The PDK used here is ASAP7 with modified .lib files: the timing, capacitance and power values were changed, while the .lef, .gds and wire RC files are unchanged. All results below are for the modified .lib, and differ from what the original PDK gives.

$ cat src/rtl/conv_pkg.sv
// Shared types and default constants for the batch conversion sequencer.
package conv_pkg;

    typedef enum logic [3:0] {
        IDLE,
        ARMED,
        FETCH,
        LOAD,
        ISSUE,
        WAIT,
        STORE,
        ADVANCE,
        DONE
    } state_e;

    localparam int N_ITEMS_DEF     = 25;
    localparam int ADDR_W_DEF      = 5;
    localparam int DATA_W_DEF      = 32;
    localparam int TIMEOUT_CYC_DEF = 64;

endpackage

$ cat src/rtl/conv_batch_sequencer_if.sv
// Source buffer, converter and destination buffer signals of the sequencer.
// master: the sequencer side; slave: buffers/converter side.
interface conv_batch_sequencer_if
    import conv_pkg::*;
#(
    parameter int ADDR_W = ADDR_W_DEF,
    parameter int DATA_W = DATA_W_DEF
);
    logic              src_rd;
    logic [ADDR_W-1:0] src_addr;
    logic [DATA_W-1:0] src_data;
    logic              conv_start;
    logic [DATA_W-1:0] conv_in;
    logic              conv_done;
    logic [DATA_W-1:0] conv_out;
    logic              dst_wr;
    logic [ADDR_W-1:0] dst_addr;
    logic [DATA_W-1:0] dst_data;

    modport master (
        output src_rd, src_addr, conv_start, conv_in, dst_wr, dst_addr, dst_data,
        input  src_data, conv_done, conv_out
    );

    modport slave (
        input  src_rd, src_addr, conv_start, conv_in, dst_wr, dst_addr, dst_data,
        output src_data, conv_done, conv_out
    );
endinterface

$ cat src/rtl/conv_watchdog.sv
// Converter watchdog: counts cycles while enabled, flags expiry on the
// TIMEOUT_CYC-th enabled cycle. Only built when CONV_TIMEOUT_EN is defined.
module conv_watchdog #(
    parameter int TIMEOUT_CYC = 64
) (
    input  logic clk,
    input  logic rst,
    input  logic clr_i,
    input  logic en_i,
    output logic expired_o
);
    localparam int CW = $clog2(TIMEOUT_CYC + 1);

    logic [CW-1:0] cnt_q;

    assign expired_o = en_i && (cnt_q == CW'(TIMEOUT_CYC - 1));

    // Count enabled cycles; clear takes priority, hold once expired.
    always_ff @(posedge clk or posedge rst) begin
        if (rst)
            cnt_q <= '0;
        else if (clr_i)
            cnt_q <= '0;
        else if (en_i && !expired_o)
            cnt_q <= cnt_q + CW'(1);
    end
endmodule

$ cat src/rtl/conv_batch_sequencer.sv
// Batch sequencer: walks N_ITEMS words from the source buffer through a
// shared multi-cycle converter into the destination buffer, then pulses done.
// Optional: CONV_TIMEOUT_EN adds a converter watchdog and the sticky err flag.
module conv_batch_sequencer
    import conv_pkg::*;
#(
    parameter int N_ITEMS     = N_ITEMS_DEF,
    parameter int ADDR_W      = ADDR_W_DEF,
    parameter int DATA_W      = DATA_W_DEF,
    parameter int TIMEOUT_CYC = TIMEOUT_CYC_DEF
) (
    input  logic                   clk,
    input  logic                   rst,
    input  logic                   start_i,
    conv_batch_sequencer_if.master bus,
    output logic                   busy_o,
    output logic                   done_o,
    output logic [ADDR_W-1:0]      count_o,
    output logic                   err_o
);
    // One extra bit so N_ITEMS == 2**ADDR_W compares without wrapping.
    localparam int CNT_W = ADDR_W + 1;

    if (N_ITEMS < 1 || N_ITEMS > (2 ** ADDR_W) || TIMEOUT_CYC < 1) begin : g_bad_cfg
        $error("conv_batch_sequencer: illegal N_ITEMS/ADDR_W/TIMEOUT_CYC");
    end

    state_e            state_q, state_d;
    logic [CNT_W-1:0]  cnt_q, cnt_d, cnt_inc;
    logic [DATA_W-1:0] conv_in_q, conv_in_d;
    logic [DATA_W-1:0] dst_data_q, dst_data_d;
    logic [ADDR_W-1:0] dst_addr_q, dst_addr_d;
    logic              busy_q, busy_d;
    logic              wd_expired;

`ifdef CONV_TIMEOUT_EN
    logic err_q, err_d;
    logic wd_clr, wd_en;

    conv_watchdog #(.TIMEOUT_CYC(TIMEOUT_CYC)) u_wd (
        .clk       (clk),
        .rst       (rst),
        .clr_i     (wd_clr),
        .en_i      (wd_en),
        .expired_o (wd_expired)
    );

    // Sticky timeout flag, cleared when a batch is launched.
    always_ff @(posedge clk or posedge rst) begin
        if (rst) err_q <= 1'b0;
        else     err_q <= err_d;
    end

    assign err_o = err_q;
`else
    assign wd_expired = 1'b0;
    assign err_o      = 1'b0;
`endif

    assign cnt_inc = cnt_q + CNT_W'(1);

    // Next-state and datapath-load decode; everything holds by default.
    always_comb begin
        state_d    = state_q;
        cnt_d      = cnt_q;
        conv_in_d  = conv_in_q;
        dst_data_d = dst_data_q;
        dst_addr_d = dst_addr_q;
        busy_d     = busy_q;
`ifdef CONV_TIMEOUT_EN
        err_d      = err_q;
        wd_clr     = 1'b0;
        wd_en      = 1'b0;
`endif
        case (state_q)
            IDLE:  if (start_i) state_d = ARMED;
            ARMED: if (!start_i) begin
                cnt_d   = '0;
                busy_d  = 1'b1;
`ifdef CONV_TIMEOUT_EN
                err_d   = 1'b0;
`endif
                state_d = FETCH;
            end
            FETCH: state_d = LOAD;
            LOAD: begin
                conv_in_d = bus.src_data;
                state_d   = ISSUE;
            end
            ISSUE: begin
`ifdef CONV_TIMEOUT_EN
                wd_clr  = 1'b1;
`endif
                state_d = WAIT;
            end
            WAIT: begin
`ifdef CONV_TIMEOUT_EN
                wd_en = 1'b1;
`endif
                if (bus.conv_done) begin
                    dst_data_d = bus.conv_out;
                    dst_addr_d = cnt_q[ADDR_W-1:0];
                    state_d    = STORE;
                end else if (wd_expired) begin
                    dst_data_d = '0;
                    dst_addr_d = cnt_q[ADDR_W-1:0];
`ifdef CONV_TIMEOUT_EN
                    err_d      = 1'b1;
`endif
                    state_d    = STORE;
                end
            end
            STORE: state_d = ADVANCE;
            ADVANCE: begin
                cnt_d   = cnt_inc;
                state_d = (cnt_inc == CNT_W'(N_ITEMS)) ? DONE : FETCH;
            end
            DONE: begin
                busy_d  = 1'b0;
                state_d = IDLE;
            end
            default: state_d = IDLE;
        endcase
    end

    // State register.
    always_ff @(posedge clk or posedge rst) begin
        if (rst) state_q <= IDLE;
        else     state_q <= state_d;
    end

    // Registered datapath: item counter, operand, result, write address, busy.
    always_ff @(posedge clk or posedge rst) begin
        if (rst) begin
            cnt_q      <= '0;
            conv_in_q  <= '0;
            dst_data_q <= '0;
            dst_addr_q <= '0;
            busy_q     <= 1'b0;
        end else begin
            cnt_q      <= cnt_d;
            conv_in_q  <= conv_in_d;
            dst_data_q <= dst_data_d;
            dst_addr_q <= dst_addr_d;
            busy_q     <= busy_d;
        end
    end

    assign bus.src_rd     = (state_q == FETCH);
    assign bus.src_addr   = cnt_q[ADDR_W-1:0];
    assign bus.conv_start = (state_q == ISSUE);
    assign bus.conv_in    = conv_in_q;
    assign bus.dst_wr     = (state_q == STORE);
    assign bus.dst_addr   = dst_addr_q;
    assign bus.dst_data   = dst_data_q;
    assign done_o         = (state_q == DONE);
    assign busy_o         = busy_q;
    assign count_o        = cnt_q[ADDR_W-1:0];
endmodule
$ cat src/flat_wrapper.sv
// flat-port wrapper written by rule: the top's interface ports become plain ports
module conv_batch_sequencer_flat import conv_pkg::*;
#(
    parameter int N_ITEMS     = N_ITEMS_DEF,
    parameter int ADDR_W      = ADDR_W_DEF,
    parameter int DATA_W      = DATA_W_DEF,
    parameter int TIMEOUT_CYC = TIMEOUT_CYC_DEF
)
  (clk, rst, start_i, busy_o, done_o, count_o, err_o, bus_src_rd, bus_src_addr, bus_conv_start, bus_conv_in, bus_dst_wr, bus_dst_addr, bus_dst_data, bus_src_data, bus_conv_done, bus_conv_out);
  conv_batch_sequencer_if #(.ADDR_W(ADDR_W), .DATA_W(DATA_W)) bus_i ();
  input  logic clk;
  input  logic rst;
  input  logic start_i;
  output logic busy_o;
  output logic done_o;
  output logic [ADDR_W-1:0] count_o;
  output logic err_o;
  output wire logic [$bits(bus_i.src_rd)-1:0] bus_src_rd;
  output wire logic [$bits(bus_i.src_addr)-1:0] bus_src_addr;
  output wire logic [$bits(bus_i.conv_start)-1:0] bus_conv_start;
  output wire logic [$bits(bus_i.conv_in)-1:0] bus_conv_in;
  output wire logic [$bits(bus_i.dst_wr)-1:0] bus_dst_wr;
  output wire logic [$bits(bus_i.dst_addr)-1:0] bus_dst_addr;
  output wire logic [$bits(bus_i.dst_data)-1:0] bus_dst_data;
  input wire logic [$bits(bus_i.src_data)-1:0] bus_src_data;
  input wire logic [$bits(bus_i.conv_done)-1:0] bus_conv_done;
  input wire logic [$bits(bus_i.conv_out)-1:0] bus_conv_out;
  assign bus_src_rd = bus_i.src_rd;
  assign bus_src_addr = bus_i.src_addr;
  assign bus_conv_start = bus_i.conv_start;
  assign bus_conv_in = bus_i.conv_in;
  assign bus_dst_wr = bus_i.dst_wr;
  assign bus_dst_addr = bus_i.dst_addr;
  assign bus_dst_data = bus_i.dst_data;
  assign bus_i.src_data = bus_src_data;
  assign bus_i.conv_done = bus_conv_done;
  assign bus_i.conv_out = bus_conv_out;
  conv_batch_sequencer #(.N_ITEMS(N_ITEMS), .ADDR_W(ADDR_W), .DATA_W(DATA_W), .TIMEOUT_CYC(TIMEOUT_CYC)) u_core (.clk(clk), .rst(rst), .start_i(start_i), .bus(bus_i), .busy_o(busy_o), .done_o(done_o), .count_o(count_o), .err_o(err_o));
endmodule
$ cat config.mk
export PLATFORM = asap7
export DESIGN_NAME = conv_batch_sequencer_flat
export DESIGN_NICKNAME = d
export VERILOG_FILES = /design/src/rtl/conv_pkg.sv /design/src/rtl/conv_batch_sequencer_if.sv /design/src/rtl/conv_watchdog.sv /design/src/rtl/conv_batch_sequencer.sv /design/src/flat_wrapper.sv
export SDC_FILE = /design/constraint.sdc
export NUM_CORES = 1
export LEC_CHECK = 0
export ABC_AREA = 1
export BUFFER_PORTS_ARGS = -buffer_cell BUFx4_ASAP7_75t_R
export CORE_MARGIN = 1.5
export CORE_UTILIZATION = 35
export CORNER = TC
export DETAILED_ROUTE_END_ITERATION = 8
export PLACE_DENSITY = 0.58
export SLEW_MARGIN = 20
export SYNTH_ARGS = -nofsm -noshare
export SYNTH_HDL_FRONTEND = slang
export SYNTH_SLANG_ARGS = --single-unit
export TC_NLDM_LIB_FILES = /design/modified/asap7sc7p5t_AO_RVT_TT_nldm_211120.lib /design/modified/asap7sc7p5t_INVBUF_RVT_TT_nldm_220122.lib /design/modified/asap7sc7p5t_OA_RVT_TT_nldm_211120.lib /design/modified/asap7sc7p5t_SIMPLE_RVT_TT_nldm_211120.lib /design/modified/asap7sc7p5t_SEQ_RVT_TT_nldm_220123.lib
$ cat constraint.sdc
# times in ps, capacitances in fF
create_clock -name clk -period 289 [get_ports clk]
set_input_delay 28.9 -clock clk [delete_from_list [all_inputs] [get_ports clk]]
set_output_delay 28.9 -clock clk [all_outputs]
set_load 1 [all_outputs]
$ cat asap7_excerpts/config.mk
# Some lines of asap7/config.mk
# The design's config.mk overrides what is set with ?=.
export DONT_USE_CELLS          = *x1p*_ASAP7* *xp*_ASAP7*
export DONT_USE_CELLS          += SDF* ICG*
export PLACE_DENSITY ?= 0.60
export MIN_ROUTING_LAYER       ?= M2
export MIN_CLK_ROUTING_LAYER   ?= M4
export MAX_ROUTING_LAYER       ?= M7
$ cat asap7_excerpts/tech.lef
# Some lines of asap7/lef/asap7_tech_1x_201209.lef
LAYER M2
  TYPE ROUTING ;
  DIRECTION HORIZONTAL ;
  WIDTH 0.018 ;
  PITCH 0.045 0.036 ;
END M2
LAYER M3
  TYPE ROUTING ;
  DIRECTION VERTICAL ;
  PITCH 0.036 ;
  WIDTH 0.018 ;
END M3
LAYER M4
  TYPE ROUTING ;
  DIRECTION HORIZONTAL ;
  PITCH 0.048 ;
  WIDTH 0.024 ;
END M4
LAYER M5
  TYPE ROUTING ;
  DIRECTION VERTICAL ;
  PITCH 0.048 ;
  WIDTH 0.024 ;
END M5
LAYER M6
  TYPE ROUTING ;
  DIRECTION HORIZONTAL ;
  PITCH 0.064 ;
  WIDTH 0.032 ;
END M6
LAYER M7
  TYPE ROUTING ;
  DIRECTION VERTICAL ;
  PITCH 0.064 ;
  WIDTH 0.032 ;
  TYPE ROUTING ;
  DIRECTION VERTICAL ;
END M7
# Some lines of asap7/lef/asap7sc7p5t_28_R_1x_220121a.lef
SITE asap7sc7p5t
  CLASS CORE ;
  SIZE 0.054 BY 0.270 ;
END asap7sc7p5t
$ cat asap7_excerpts/setRC.tcl
# Some lines of asap7/setRC.tcl
# kohm/um and fF/um, for estimates until the routed wires are extracted.
set_layer_rc -layer M2 -resistance 4.62311E-02 -capacitance 1.84542E-01
set_layer_rc -layer M3 -resistance 3.63251E-02 -capacitance 1.53955E-01
set_layer_rc -layer M4 -resistance 2.03083E-02 -capacitance 1.89434E-01
set_layer_rc -layer M5 -resistance 1.93005E-02 -capacitance 1.71593E-01
set_layer_rc -layer M6 -resistance 1.18619E-02 -capacitance 1.76146E-01
set_layer_rc -layer M7 -resistance 1.25311E-02 -capacitance 1.47030E-01
set_wire_rc -signal -resistance 3.23151E-02 -capacitance 1.73323E-01
set_wire_rc -clock -resistance 5.13971E-02 -capacitance 1.44549E-01
$ cat asap7_excerpts/modified/cells.lib
/* modified .lib: these are not the original PDK's values */
/* Excerpt of the modified library that the flow read. It holds, for a selection of cell families,
   the type with the most instances after synthesis (run 1). It also covers part of the worst setup
   path after layout (run 1). Delay tables are given for some arcs of that path, cut to the rows and
   columns near its slews and loads. Further tables are examples, with their first few index points
   only. All files have the units and conditions of the first. Other cells, attributes and tables
   are omitted. */
/* /design/modified/asap7sc7p5t_AO_RVT_TT_nldm_211120.lib (modified) */
library (asap7sc7p5t_AO_RVT_TT_nldm_211120) {
  delay_model : table_lookup;
  capacitive_load_unit (1,ff);
  leakage_power_unit : "1pW";
  time_unit : "1ps";
  voltage_unit : "1V";
  nom_voltage : 0.7;
  lu_table_template (delay_template_7x7_x1) {
    variable_1 : input_net_transition;
    variable_2 : total_output_net_capacitance;
  }
  cell (AO21x1_ASAP7_75t_R) {
    area : 0.08748;
    leakage_power () {
      value : 270.573;
    }
    pin (Y) {
      direction : output;
      function : "(A1 * A2) + (B)";
      max_capacitance : 46.08;
      timing () {
        related_pin : "A1";
        timing_sense : positive_unate;
        timing_type : combinational;
        cell_rise (delay_template_7x7_x1) {
          index_1 ("5, 10");
          index_2 ("0.72, 1.44, 2.88");
          values ( \
            "15.8188, 18.9236, 24.5654", \
            "16.8699, 19.9732, 25.6098" \
          );
        }
      }
    }
    pin (A1) {
      direction : input;
      capacitance : 0.44482;
    }
    pin (A2) {
      direction : input;
      capacitance : 0.456016;
    }
    pin (B) {
      direction : input;
      capacitance : 0.45659;
    }
  }
}
/* /design/modified/asap7sc7p5t_INVBUF_RVT_TT_nldm_220122.lib (modified) */
library (asap7sc7p5t_INVBUF_RVT_TT_nldm_211120) {
  lu_table_template (delay_template_7x7_x1) {
    variable_1 : input_net_transition;
    variable_2 : total_output_net_capacitance;
  }
  power_lut_template (power_template_7x7_x1) {
    variable_1 : input_transition_time;
    variable_2 : total_output_net_capacitance;
  }
  cell (BUFx2_ASAP7_75t_R) {
    area : 0.0729;
    leakage_power () {
      value : 177.354;
    }
    pin (Y) {
      direction : output;
      function : "A";
      max_capacitance : 92.16;
    }
    pin (A) {
      direction : input;
      capacitance : 0.496879;
    }
  }
  cell (BUFx4_ASAP7_75t_R) {
    area : 0.10206;
    pin (Y) {
      direction : output;
      function : "A";
      max_capacitance : 184.32;
      timing () {
        related_pin : "A";
        timing_sense : positive_unate;
        timing_type : combinational;
        cell_rise (delay_template_7x7_x1) {
          index_1 ("5, 10, 20");
          index_2 ("2.88, 5.76");
          values ( \
            "27.3225, 31.721", \
            "29.2201, 33.8118", \
            "33.3237, 37.7032" \
          );
        }
      }
    }
    pin (A) {
      direction : input;
      capacitance : 0.501038;
    }
  }
  cell (INVx1_ASAP7_75t_R) {
    area : 0.04374;
    leakage_power () {
      value : 84.412;
    }
    pin (Y) {
      direction : output;
      function : "!A";
      max_capacitance : 46.08;
      timing () {
        related_pin : "A";
        timing_sense : negative_unate;
        timing_type : combinational;
        cell_rise (delay_template_7x7_x1) {
          index_1 ("5, 10, 20");
          index_2 ("0.72, 1.44");
          values ( \
            "8.15044, 11.6127", \
            "10.2652, 13.7068", \
            "13.68, 18.0169" \
          );
        }
      }
      internal_power () {
        related_pin : "A";
        rise_power (power_template_7x7_x1) {
          index_1 ("5, 10");
          index_2 ("0.72, 1.44, 2.88");
          values ( \
            "0.116713, 0.119767, 0.12183", \
            "0.111588, 0.114468, 0.115351" \
          );
        }
      }
    }
    pin (A) {
      direction : input;
      capacitance : 0.533138;
    }
  }
}
/* /design/modified/asap7sc7p5t_OA_RVT_TT_nldm_211120.lib (modified) */
library (asap7sc7p5t_OA_RVT_TT_nldm_211120) {
  lu_table_template (delay_template_7x7_x1) {
    variable_1 : input_net_transition;
    variable_2 : total_output_net_capacitance;
  }
  cell (OA21x2_ASAP7_75t_R) {
    area : 0.10206;
    leakage_power () {
      value : 266.733;
    }
    pin (Y) {
      direction : output;
      function : "(A1 * B) + (A2 * B)";
      max_capacitance : 92.16;
      timing () {
        related_pin : "A1";
        timing_sense : positive_unate;
        timing_type : combinational;
        cell_rise (delay_template_7x7_x1) {
          index_1 ("5, 10");
          index_2 ("1.44, 2.88, 5.76");
          values ( \
            "24.8212, 29.161, 36.6934", \
            "26.6109, 30.9477, 38.4708" \
          );
        }
      }
    }
    pin (A1) {
      direction : input;
      capacitance : 0.610152;
    }
    pin (A2) {
      direction : input;
      capacitance : 0.64338;
    }
    pin (B) {
      direction : input;
      capacitance : 0.629919;
    }
  }
}
/* /design/modified/asap7sc7p5t_SIMPLE_RVT_TT_nldm_211120.lib (modified) */
library (asap7sc7p5t_SIMPLE_RVT_TT_nldm_211120) {
  lu_table_template (delay_template_7x7_x1) {
    variable_1 : input_net_transition;
    variable_2 : total_output_net_capacitance;
  }
  power_lut_template (power_template_7x7_x1) {
    variable_1 : input_transition_time;
    variable_2 : total_output_net_capacitance;
  }
  cell (AND3x1_ASAP7_75t_R) {
    area : 0.08748;
    leakage_power () {
      value : 150.132;
    }
    pin (Y) {
      direction : output;
      function : "(A * B * C)";
      max_capacitance : 46.08;
      timing () {
        related_pin : "A";
        timing_sense : positive_unate;
        timing_type : combinational;
        cell_rise (delay_template_7x7_x1) {
          index_1 ("5, 10, 20");
          index_2 ("0.72, 1.44");
          values ( \
            "13.799, 16.1819", \
            "14.6154, 17.0281", \
            "16.421, 18.7644" \
          );
        }
      }
      internal_power () {
        related_pin : "C";
        rise_power (power_template_7x7_x1) {
          index_1 ("5, 10, 20");
          index_2 ("0.72, 1.44, 2.88");
          values ( \
            "0.116341, 0.121416, 0.126871", \
            "0.112515, 0.117358, 0.122845", \
            "0.106875, 0.111269, 0.113995" \
          );
        }
      }
    }
    pin (A) {
      direction : input;
      capacitance : 0.495394;
    }
    pin (B) {
      direction : input;
      capacitance : 0.464533;
    }
    pin (C) {
      direction : input;
      capacitance : 0.463924;
    }
  }
  cell (NAND2x1_ASAP7_75t_R) {
    area : 0.08748;
    leakage_power () {
      value : 256.372;
    }
    pin (Y) {
      direction : output;
      function : "(!A) + (!B)";
      max_capacitance : 46.08;
      timing () {
        related_pin : "B";
        timing_sense : negative_unate;
        timing_type : combinational;
        cell_fall (delay_template_7x7_x1) {
          index_1 ("20, 40, 80");
          index_2 ("1.44, 2.88");
          values ( \
            "14.4197, 19.5203", \
            "18.5891, 25.4838", \
            "23.5267, 33.0224" \
          );
        }
      }
    }
    pin (A) {
      direction : input;
      capacitance : 0.792146;
    }
    pin (B) {
      direction : input;
      capacitance : 0.792265;
    }
  }
  cell (NOR2x1_ASAP7_75t_R) {
    area : 0.08748;
    leakage_power () {
      value : 128.839;
    }
    pin (Y) {
      direction : output;
      function : "(!A * !B)";
      max_capacitance : 46.08;
      timing () {
        related_pin : "A";
        timing_sense : negative_unate;
        timing_type : combinational;
        cell_rise (delay_template_7x7_x1) {
          index_1 ("5, 10");
          index_2 ("0.72, 1.44, 2.88");
          values ( \
            "8.64141, 11.2537, 16.3999", \
            "10.0414, 12.6743, 17.8473" \
          );
        }
      }
    }
    pin (A) {
      direction : input;
      capacitance : 0.991346;
    }
    pin (B) {
      direction : input;
      capacitance : 1.00701;
    }
  }
  cell (OR3x1_ASAP7_75t_R) {
    area : 0.08748;
    leakage_power () {
      value : 150.155;
    }
    pin (Y) {
      direction : output;
      function : "(A) + (B) + (C)";
      max_capacitance : 46.08;
      timing () {
        related_pin : "A";
        timing_sense : positive_unate;
        timing_type : combinational;
        cell_fall (delay_template_7x7_x1) {
          index_1 ("20, 40");
          index_2 ("1.44, 2.88, 5.76");
          values ( \
            "34.2402, 40.3314, 50.9498", \
            "39.9601, 46.1171, 56.7069" \
          );
        }
      }
    }
    pin (A) {
      direction : input;
      capacitance : 0.526443;
    }
    pin (B) {
      direction : input;
      capacitance : 0.492225;
    }
    pin (C) {
      direction : input;
      capacitance : 0.49248;
    }
  }
  cell (TIEHIx1_ASAP7_75t_R) {
    area : 0.04374;
    leakage_power () {
      value : 1.70982;
    }
    pin (H) {
      direction : output;
      function : "1";
    }
  }
  cell (XOR2x2_ASAP7_75t_R) {
    area : 0.16038;
    leakage_power () {
      value : 409.194;
    }
    pin (Y) {
      direction : output;
      function : "(A * !B) + (!A * B)";
      max_capacitance : 92.16;
      timing () {
        related_pin : "A";
        timing_sense : positive_unate;
        timing_type : combinational;
        when : "!B";
        cell_rise (delay_template_7x7_x1) {
          index_1 ("5, 10, 20");
          index_2 ("1.44, 2.88, 5.76");
          values ( \
            "15.6782, 18.3371, 22.8941", \
            "16.4992, 19.1563, 23.7133", \
            "18.0216, 20.6663, 25.2073" \
          );
        }
      }
    }
    pin (A) {
      direction : input;
      capacitance : 0.672211;
    }
    pin (B) {
      direction : input;
      capacitance : 0.709583;
    }
  }
}
/* /design/modified/asap7sc7p5t_SEQ_RVT_TT_nldm_220123.lib (modified) */
library (asap7sc7p5t_SEQ_RVT_TT_nldm_220123) {
  lu_table_template (delay_template_7x7) {
    variable_1 : input_net_transition;
    variable_2 : total_output_net_capacitance;
  }
  power_lut_template (passive_power_template_7x1) {
    variable_1 : input_transition_time;
  }
  cell (DFFASRHQNx1_ASAP7_75t_R) {
    area : 0.37908;
    leakage_power () {
      value : 533.827;
    }
    pin (QN) {
      direction : output;
      function : "IQN";
      max_capacitance : 46.08;
      timing () {
        related_pin : "CLK";
        timing_sense : non_unate;
        timing_type : rising_edge;
        cell_rise (delay_template_7x7) {
          index_1 ("20, 40");
          index_2 ("1.44, 2.88, 5.76");
          values ( \
            "58.4899, 66.5892, 79.9871", \
            "63.7749, 71.8846, 85.2863" \
          );
        }
      }
    }
    pin (CLK) {
      direction : input;
      capacitance : 0.333287;
      internal_power () {
        when : "(!D * !RESETN * !SETN * !QN)";
        rise_power (passive_power_template_7x1) {
          index_1 ("5, 10");
          values ( \
            "0.472615, 0.467471" \
          );
        }
      }
    }
    pin (D) {
      direction : input;
      capacitance : 0.404409;
    }
    pin (RESETN) {
      direction : input;
      capacitance : 0.532649;
    }
    pin (SETN) {
      direction : input;
      capacitance : 0.777204;
    }
    ff (IQN,IQNN) {
      clear : "!SETN";
      clocked_on : "CLK";
      next_state : "!D";
      preset : "!RESETN";
    }
  }
}
# results with the modified .lib
Cells and area after synthesis (run 1), for the excerpt's cell types.
Cells by type: INVx1 (count 88, total area 3.849 um2); DFFASRHQNx1 (count 80, total area 30.326 um2); AND3x1 (count 46, total area 4.024 um2); AO21x1 (count 42, total area 3.674 um2); NOR2x1 (count 41, total area 3.587 um2); BUFx2 (count 15, total area 1.094 um2); XOR2x2 (count 3, total area 0.481 um2); NAND2x1 (count 2, total area 0.175 um2); OA21x2 (count 1, total area 0.102 um2); OR3x1 (count 1, total area 0.087 um2); TIEHIx1 (count 1, total area 0.044 um2); types not in the excerpt (15) (count 69, total area 7.698 um2); all cells (count 389, total area 55.142 um2).

Cell delays on the worst setup path of the routed design (run 1). Loads are pin plus wire capacitance. Wire resistance can move a delay away from a plain table lookup.

Path type: flip-flop to output port. Clock arrival at the launching flip-flop: 71.4 ps.

Arcs: DFFASRHQNx1 (arc CLK to QN, edge in and out rise to rise, wire delay to the input 0.0 ps, input slew 23.8 ps, output load 2.76 fF, arc delay 66.8 ps); NAND2x1 (arc B to Y, edge in and out rise to fall, wire delay to the input 0.3 ps, input slew 36.7 ps, output load 1.90 fF, arc delay 20.0 ps); OR3x1 (arc A to Y, edge in and out fall to fall, wire delay to the input 0.1 ps, input slew 23.9 ps, output load 1.57 fF, arc delay 35.9 ps); INVx1 (arc A to Y, edge in and out fall to rise, wire delay to the input 0.2 ps, input slew 18.9 ps, output load 0.69 fF, arc delay 13.1 ps); BUFx4 (arc A to Y, edge in and out rise to rise, wire delay to the input 0.1 ps, input slew 14.0 ps, output load 1.46 fF, arc delay 28.6 ps).

Arrival time: 236.6 ps. Data required time: 260.1 ps. Slack: 23.5 ps.

# results with the modified .lib
==> flow_summary.json, run 1 <==
{
  "rows": 46,
  "p_clk_frac": 0.095,
  "antenna_left": 0,
  "final_common_cell": "BUFx4",
  "wl_microns": 1372,
  "holdWs_ps": -11.10,
  "synth_area_sq_um": 55.14,
  "vias": 4415,
  "cts_resized": 0,
  "rsz0062_at_grt": "false",
  "syn_inst": 389,
  "finalHoldViolations": 5,
  "clock_latency_ps": 72,
  "clk_pin_slew_ps": 24,
  "path_cells": "NAND2x1 > OR3x1 > INVx1 > BUFx4",
  "p_seq_frac": 0.475,
  "dpl.hpwl_microns": 946.4,
  "cellLeakagePower_nw": 96.94,
  "cts_buffers": 9,
  "m2_length_microns": 545,
  "p_int_mw": 1.497,
  "crit_required_ps": 260,
  "placed_cell_area_sq_um": 73.77,
  "slew_viol_final": 0,
  "cp-end-kind": "output port",
  "die_h_microns": 15.55,
  "grt.total_usage": 0.06806,
  "crit_type": "flip-flop to output port",
  "grt_pass1_vias": 4156,
  "p_per_area_nw_per_um2": 24260,
  "grt_pass1_wl_microns": 2106,
  "path_max_fanout": 4,
  "floorplan.initialDensity": 0.3544,
  "hold_class": "primary input to asynchronous set/reset pin",
  "dieArea_sq_um": 241.8,
  "max_slew.worst_pin.slew_ps": 198.6,
  "cts_buffer_depth": 2,
  "synth.distinct_cells": 26,
  "portBuffers": 151,
  "ys_seq_elements": 80,
  "htreeDepth": 3,
  "yosysWarnings": 1,
  "finalCritPeriodShare": 0.9186,
  "root_buffer": "BUFx4",
  "startpoint": "u_core.state_q[1]$_DFFE_PP0P_",
  "gr-total-overflow": 0,
  "setup_violations": 0,
  "cap_violations": 0,
  "drive_gt1_frac": 0.4346,
  "critPathSlowestCell": "DFFASRHQNx1",
  "finClkSkew_ps": 4.148,
  "wl_per_cell_microns": 1.759,
  "finalInstanceArea_sq_um": 81.21,
  "maxSlewHeadroom": 0.3792,
  "ir_worst_vdd_mv": 4.200,
  "final_cell_mix": "160 x BUFx4, 87 x INVx1, 80 x DFFASRHQNx1, 80 x TIEHIx1, 78 x BUFx2",
  "setup_tns_ps": 0,
  "die_w_microns": 15.55,
  "violations": "hold timing",
  "clock_sinks": 80,
  "area_growth_pct": 47.28,
  "seq_area_frac_synth": 0.5500,
  "max_freq_mhz": 3767,
  "wl_m3_microns": 641,
  "via_per_inst": 5.660,
  "drc": 0,
  "cp-start-kind": "flip-flop",
  "first_iter_violations": 83,
  "max_stage_delay_ps": 67,
  "grt_max_degree": 81,
  "power_frac_comb": 0.430,
  "coreArea_sq_um": 155.6,
  "min_period_ps": 265.5,
  "finalNetCount": 751,
  "switchingPower_mw": 0.4733,
  "ys.flop_type": "DFFASRHQNx1",
  "cts_tree": "built",
  "dr.pass1.iters": 3,
  "cp.arrival_ps": 237,
  "synth_area_per_cell_sq_um": 0.1418,
  "io_pins": 153,
  "num_antenna_cells": 0,
  "m4_length_microns": 98,
  "gpl.final_weighted_congestion": 0.5297,
  "status": "complete, but fails checks",
  "reg2reg_from": "u_core.state_q[1]$_DFFE_PP0P_",
  "p_sw_frac": 0.2402,
  "async_flop_share": 1.000
}
[synth_stat cells (2+ instances only)]
master / instances / share of area
AO22x1: 2 / 0.0048
AND2x2: 9 / 0.014
AOI22x1: 2 / 0.0053
BUFx3: 7 / 0.011
XOR2x2: 3 / 0.0087
BUFx12f: 3 / 0.014
AND3x1: 46 / 0.073
AO21x2: 30 / 0.056
BUFx2: 15 / 0.020
AOI21x1: 4 / 0.0085
AO21x1: 42 / 0.067
NOR2x1: 41 / 0.065
NAND2x1: 2 / 0.0032
AND2x4: 2 / 0.0053
INVx1: 88 / 0.070
BUFx6f: 4 / 0.011
DFFASRHQNx1: 80 / 0.55
[registers in the layout, summed over array words and instances (netlist names)]
register,count
u_core.bus.conv_in,32
u_core.bus.dst_data,32
u_core.cnt_q,6
u_core.bus.dst_addr,5
u_core.state_q,4
u_core.busy_o,1
[routing by layer]
layer | up-vias | GRT usage | share of wire
M1 | 1691 | - | -
M3 | 246 | 0.1285 | 0.47
M4 | 98 | 0.02190 | 0.071
M5 | 0 | 0.03152 | 0.063
M6 | 0 | 0 | 0
M2 | 2380 | 0.1527 | 0.40
M7 | - | 0 | 0
[worst max-delay path, delay by kind of cell (launching register included)]
kind / cells / cell delay, ps
and+or+nand+nor: 2 / 56
DFF: 1 / 67
buffers and inverters: 2 / 42
[stage by stage]
step                      hold WS, ps  utilization  instances  setup slack (ps)  power, mW
after floorplan                 35.53            -        468             83.57      1.479
after global placement          63.24       0.4741        683             79.04      1.767
after detailed placement        63.58       0.4741        683             75.68      1.773
after CTS                      0.4807       0.5142        764             7.248      1.973
after global routing           0.2261       0.5219        780             8.587      2.035
final                          -11.10       0.5219        780             23.52      1.970
[layout make-up]
cell class	instances	area, sq um
fillers	809	74.39
flip-flops and latches	80	30.33
repair buffers	233	21.51
multi-input cells	188	17.64
inverters	90	4.024
tie cells	81	3.543
well taps	92	2.683
clock buffers	11	1.152
clock inverters	5	0.3353
[timing repair]
| action | 4_1_cts | 5_1_grt |
|---|---|---|
| setup buffers | 1 | 2 |
| hold endpoints to repair | 64 | 14 |
| hold buffers | 64 | 14 |
| setup endpoints to repair | 1 | 1 |
[cell families after synthesis]
kind of cell / count (synthesis) / share of synthesized area
DFF: 80 / 0.5500
xor gates and xnor gates: 3 / 0.008726
and+or+nand+nor: 104 / 0.1687
other: 2 / 0.001586
AOI/OAI and AO/OA: 81 / 0.1425
buffers and inverters: 119 / 0.1285
[final timing paths]
check	endpoint	slack, ps	depth (start not counted)
hold reg to reg	u_core.state_q[3]$_DFFE_PP0P_	64	2
hold / removal	u_core.bus.conv_in[11]$_DFFE_PP0P_	-11	3
setup / recovery	done_o	24	4
max in group asynchronous	u_core.cnt_q[5]$_DFFE_PP0P_	228	3
setup reg to reg	u_core.bus.conv_in[29]$_DFFE_PP0P_	57	4
min in group clk	u_core.bus.conv_in[24]$_DFFE_PP0P_	6	3
[power groups by stage]
stage	Clock (mW)	Sequential, mW	Combinational, mW
after floorplan	0	0.948	0.531
after global placement	0	0.958	0.809
after detailed placement	0	0.960	0.813
after CTS	0.192	0.938	0.843
after global routing	0.202	0.942	0.891
final	0.188	0.935	0.847
Power figures use the tool's default switching activity.
==> inputs of run 2 (changes only) <==
--- a/config.mk
+++ b/config.mk
@@ -8,5 +8,5 @@
 export ABC_AREA = 1
 export BUFFER_PORTS_ARGS = -buffer_cell BUFx4_ASAP7_75t_R
-export CORE_MARGIN = 1.5
+export CORE_MARGIN = 2.5
 export CORE_UTILIZATION = 35
 export CORNER = TC
==> constraint.sdc (replaced) <==
# times in ps, capacitances in fF
create_clock -name clk -period 289 [get_ports clk]
set_input_delay 28.9 -clock clk [delete_from_list [all_inputs] [get_ports clk]]
set_output_delay 28.9 -clock clk [all_outputs]
set_load 10 [all_outputs]
# results with the modified .lib
==> run 2 against run 1 <==
The run now ends clean. Clock power is essentially flat. Fmax decreased by 2.8%. Non-clock buffer count decreased by 3. Critical path depth unchanged. Combinational power is 58% higher. Sequential share of layout area rose by 0.12 points.
==> flow_summary.json, run 2 (synthesis gave the netlist of run 1 again) <==
{
  "final_core_util": 0.5341,
  "clk_pin_slew_ps": 25,
  "cp.arrival_ps": 244,
  "cts_tree": "built",
  "via_per_inst": 5.554,
  "finalNetCount": 748,
  "path_cells": "NAND2x1 > OR3x1 > INVx1 > BUFx4",
  "finClkSkew_ps": 4.509,
  "rows": 45,
  "min_period_ps": 273.0,
  "gr-total-overflow": 0,
  "final_common_cell": "BUFx4",
  "grt_pass1_wl_microns": 2269,
  "clock_latency_ps": 72,
  "rsz0062_at_grt": "false",
  "drc": 0,
  "root_buffer": "BUFx4",
  "wl_microns": 1489,
  "m2_length_microns": 535,
  "reg2reg_to": "u_core.bus.conv_in[29]$_DFFE_PP0P_",
  "ir_worst_vdd_mv": 5.432,
  "grt_pass1_vias": 4172,
  "grt_max_degree": 66,
  "hold_class": "primary input to flip-flop",
  "area_growth_pct": 46.80,
  "holdWs_ps": 5.406,
  "drive_gt1_frac": 0.4321,
  "startpoint": "u_core.state_q[1]$_DFFE_PP0P_",
  "first_iter_violations": 72,
  "dieArea_sq_um": 308.0,
  "coreArea_sq_um": 151.6,
  "maxSlewHeadroom": 0.6518,
  "cts_buffer_depth": 2,
  "grt.total_usage": 0.05895,
  "vias": 4304,
  "critPathSlowestCell": "DFFASRHQNx1",
  "placed_cell_area_sq_um": 73.80,
  "cp-end-kind": "output port",
  "die_h_microns": 17.55,
  "die_w_microns": 17.55,
  "dpl.hpwl_microns": 1120,
  "finalInstanceArea_sq_um": 80.95,
  "final_cell_mix": "160 x BUFx4, 87 x INVx1, 80 x DFFASRHQNx1, 80 x TIEHIx1, 75 x BUFx2",
  "p_per_area_nw_per_um2": 30450,
  "wl_per_cell_microns": 1.921,
  "gpl.final_weighted_congestion": 0.5338,
  "cap_violations": 0,
  "floorplan.initialDensity": 0.3638,
  "cellLeakagePower_nw": 96.71,
  "cts_buffers": 9,
  "io_pins": 153,
  "clock_sinks": 80,
  "htreeDepth": 3,
  "setup_tns_ps": 0,
  "portBuffers": 151,
  "max_slew.worst_pin.slew_ps": 111.4,
  "crit_type": "flip-flop to output port",
  "finalHoldViolations": 0,
  "wl_m3_microns": 653,
  "cp-start-kind": "flip-flop",
  "status": "completed",
  "max_freq_mhz": 3663,
  "slew_viol_final": 0,
  "cp-endpoint": "done_o",
  "num_antenna_cells": 0,
  "rrSetupSlack_ps": 69,
  "setup_violations": 0,
  "path_max_fanout": 3,
  "m4_length_microns": 167,
  "dr.pass1.iters": 4,
  "finalCritPeriodShare": 0.9446,
  "antenna_left": 0,
  "crit_required_ps": 260,
  "rr_worst_depth": 4,
  "max_stage_delay_ps": 61,
  "reg2reg_from": "u_core.state_q[0]$_DFFE_PP0P_"
}
[run 2: changes by cell type in the layout (fill, tap and decap cells not counted)]
cell   change
INVx3      +1
BUFx2      -3
INVx2      -1
[run 2: layout make-up]
type | count | area [sq um]
Clock inverter | 5 | 0.3499
Inverter | 90 | 4.024
Tap cell | 90 | 2.624
Sequential cell | 80 | 30.33
Fill cell | 785 | 70.61
Timing Repair Buffer | 230 | 21.29
Multi-Input combinational cell | 188 | 17.64
Clock buffer | 11 | 1.152
Tie cell | 81 | 3.543
[run 2: worst min path at each step]
stage | from | endpoint | slack, ps | cells after the start
finish | bus_src_data[25] | u_core.bus.conv_in[25]$_DFFE_PP0P_ | 5 | 3
global route | bus_src_data[14] | u_core.bus.conv_in[14]$_DFFE_PP0P_ | 0.3 | 3
CTS | bus_src_data[28] | u_core.bus.conv_in[28]$_DFFE_PP0P_ | 0.02 | 3
detailed placement | bus_src_data[17] | u_core.bus.conv_in[17]$_DFFE_PP0P_ | 64 | 2
global placement | bus_src_data[27] | u_core.bus.conv_in[27]$_DFFE_PP0P_ | 63 | 2
floorplan | bus_src_data[24] | u_core.bus.conv_in[24]$_DFFE_PP0P_ | 36 | 1
[run 2: metrics by stage]
stage | setup WS, ps | std cells | power, mW
after floorplan | 79.19 | 468 | 1.964
after global placement | 66.73 | 682 | 2.272
after detailed placement | 64.97 | 682 | 2.278
after CTS | 18.04 | 767 | 2.483
after global routing | 2.265 | 775 | 2.539
final | 16.01 | 775 | 2.465
[run 2: where the power goes]
group / internal [mW] / leakage (nW) / switching, mW
combinational: 0.544 / 70.0 / 0.800
clock: 0.0948 / 2.39 / 0.0909
sequential: 0.870 / 24.3 / 0.0655
total: 1.51 / 96.7 / 0.956
[run 2: repair_timing]
action | 4_1_cts | 5_1_grt
endpoints found under the setup margin | 1 | 0
hold buffers | 67 | 8
gates resized for setup | 0 | 0
setup buffers | 2 | 0
endpoints found under the hold margin | 87 | 8
[run 2: per-layer routing]
metal,part of all wire,global-route usage
M5,0.089,0.03666
M7,0,0
M6,0,0
M3,0.44,0.1082
M2,0.36,0.1182
M4,0.11,0.02833
[run 2: critical path: cells and delay by family (launching register included)]
family        cells  cell delay [ps]
flops             1               61
buf+inv           2               53
simple gates      2               55
==> inputs of run 3 (changes only) <==
Clock period 289 ps to 300 ps, I/O delays scaled along.
# results with the modified .lib
==> run 3 against run 2 <==
Die area is the same. Worst hold slack gained 0.83 ps. Sequential share of layout area up 0.35 points. Non-clock buffer count fell by 8. Clock skew decreased by 1.2 ps. Flip-flop and latch count is the same. Utilization is 0.49 points lower. Cell area fell by 0.92%. Via count shrank 1.6%. Global-route usage decreased by 0.066 points. Critical path depth did not move. Critical path type unchanged. Largest power group unchanged.
==> flow_summary.json, run 3 (synthesis gave the netlist of run 1 again) <==
{
  "status": "completed",
  "antenna_left": 0,
  "maxSlewHeadroom": 0.6005,
  "dr.pass1.iters": 3,
  "path_max_fanout": 3,
  "grt_max_degree": 66,
  "max_freq_mhz": 3620,
  "min_period_ps": 276.2,
  "die_w_microns": 17.55,
  "clock_sinks": 80,
  "dieArea_sq_um": 308.0,
  "placed_cell_area_sq_um": 73.75,
  "area_growth_pct": 45.45,
  "setup_tns_ps": 0,
  "dp_slack_ps": 72.95,
  "cp-start-kind": "flip-flop",
  "drive_gt1_frac": 0.4246,
  "cp.arrival_ps": 246,
  "htreeDepth": 3,
  "gpl.final_weighted_congestion": 0.5281,
  "coreArea_sq_um": 151.6,
  "io_pins": 153,
  "p_sw_frac": 0.3870,
  "ir_worst_vdd_mv": 4.680,
  "floorplan.initialDensity": 0.3638,
  "crit_type": "flip-flop to output port",
  "clk_pin_slew_ps": 24,
  "setup_slack_ps": 23.78,
  "rsz0062_at_grt": "false",
  "drc": 0,
  "fillers": 823,
  "dpl.hpwl_microns": 1128,
  "power_frac_comb": 0.547,
  "seqCellArea_sq_um": 30.33,
  "final_common_cell": "BUFx4",
  "p_clk_frac": 0.072,
  "final_cell_count_no_fill": 766,
  "finalHoldViolations": 0,
  "switchingPower_mw": 0.9166,
  "slew_viol_final": 0,
  "grt.total_usage": 0.05830,
  "finClkSkew_ps": 3.318,
  "clock_latency_ps": 70,
  "m4_length_microns": 174,
  "multiInputGateArea_sq_um": 17.64,
  "finalNetCount": 740,
  "vias": 4237,
  "via_per_inst": 5.531,
  "rows": 45,
  "hold_class": "primary input to flip-flop",
  "p_int_mw": 1.452,
  "cts_tree": "built",
  "setup_violations": 0,
  "wl_microns": 1472,
  "cts_buffers": 9,
  "die_h_microns": 17.55,
  "gr-total-overflow": 0,
  "portBuffers": 151,
  "cts_resized": 0,
  "finalInstanceArea_sq_um": 80.20,
  "cap_violations": 0,
  "grt_pass1_wl_microns": 2244,
  "m2_length_microns": 516,
  "grt_pass1_vias": 4109,
  "num_antenna_cells": 0,
  "dp.cells": 682,
  "p_per_area_nw_per_um2": 29530,
  "finalCritPeriodShare": 0.9207,
  "crit_required_ps": 270,
  "root_buffer": "BUFx4",
  "cellLeakagePower_nw": 95.66,
  "first_iter_violations": 88,
  "cts_buffer_depth": 2,
  "wl_per_cell_microns": 1.922,
  "wl_m3_microns": 656,
  "max_slew.worst_pin.slew_ps": 127.8,
  "p_seq_frac": 0.381,
  "final_cell_mix": "160 x BUFx4, 87 x INVx1, 80 x DFFASRHQNx1, 80 x TIEHIx1, 66 x BUFx2",
  "cp-end-kind": "output port"
}
-- run 3: cell types whose count changed in the layout (fill, tap and decap cells not counted) --
cell    previous run  this run
BUFx2             75        66
INVx3              5         1
INVx2              2         5
BUFx3              3         5
BUFx6f             1         0
-- run 3: worst max-delay path, stage by stage, from the launching register on --
cell	delay, ps
DFFASRHQNx1	64
NAND2x1	20
OR3x1	35
INVx1	13
BUFx4	41
-- run 3: cell type report --
cell class / instances / share of cell area
multi-input combinational: 188 / 0.2200
clock buffer: 11 / 0.01436
timing repair buffer: 222 / 0.2576
inverter: 90 / 0.05017
tie: 81 / 0.04417
clock inverter: 4 / 0.002909
sequential: 80 / 0.3781
tap: 90 / 0.03272
-- run 3: final timing paths --
check | from | to | slack, ps | cells past startpoint
max | u_core.state_q[1]$_DFFE_PP0P_ | done_o | 24 | 4
min | bus_src_data[26] | u_core.bus.conv_in[26]$_DFFE_PP0P_ | 6 | 3
max reg2reg | u_core.state_q[0]$_DFFE_PP0P_ | u_core.bus.conv_in[29]$_DFFE_PP0P_ | 70 | 4
min reg2reg | u_core.cnt_q[5]$_DFFE_PP0P_ | u_core.state_q[3]$_DFFE_PP0P_ | 64 | 2
max in group asynchronous | rst | u_core.cnt_q[4]$_DFFE_PP0P_ | 179 | 5
min in group asynchronous | rst | u_core.bus.conv_in[11]$_DFFE_PP0P_ | 24 | 4
-- run 3: metrics by stage --
step	hold WS (ps)	total power, mW	utilization
after floorplan	36.63	1.892	-
after global placement	61.54	2.188	0.4866
after detailed placement	61.21	2.195	0.4866
after CTS	2.358	2.381	0.5280
after global routing	0.1956	2.436	0.5292
final	6.241	2.368	0.5292
-- run 3: what timing repair did --
item / CTS / global route
setup buffers: 1 / 2
endpoints found under the hold margin: 80 / 0
endpoints found under the setup margin: 1 / 1
hold buffers: 66 / 0
-- run 3: power by group through the flow --
stage	logic (mW)	clock network, mW	registers [mW]
after floorplan	0.978	0	0.913
after global placement	1.27	0	0.923
after detailed placement	1.27	0	0.925
after CTS	1.30	0.177	0.905
after global routing	1.34	0.186	0.909
final	1.30	0.170	0.902
-- run 3: metal layers --
layer  GRT usage  vias up
M1             -     1668
M2        0.1152     2254
M3        0.1082      217
M4       0.03038       96
M5       0.03415        2
M6             0        0
M7             0        -
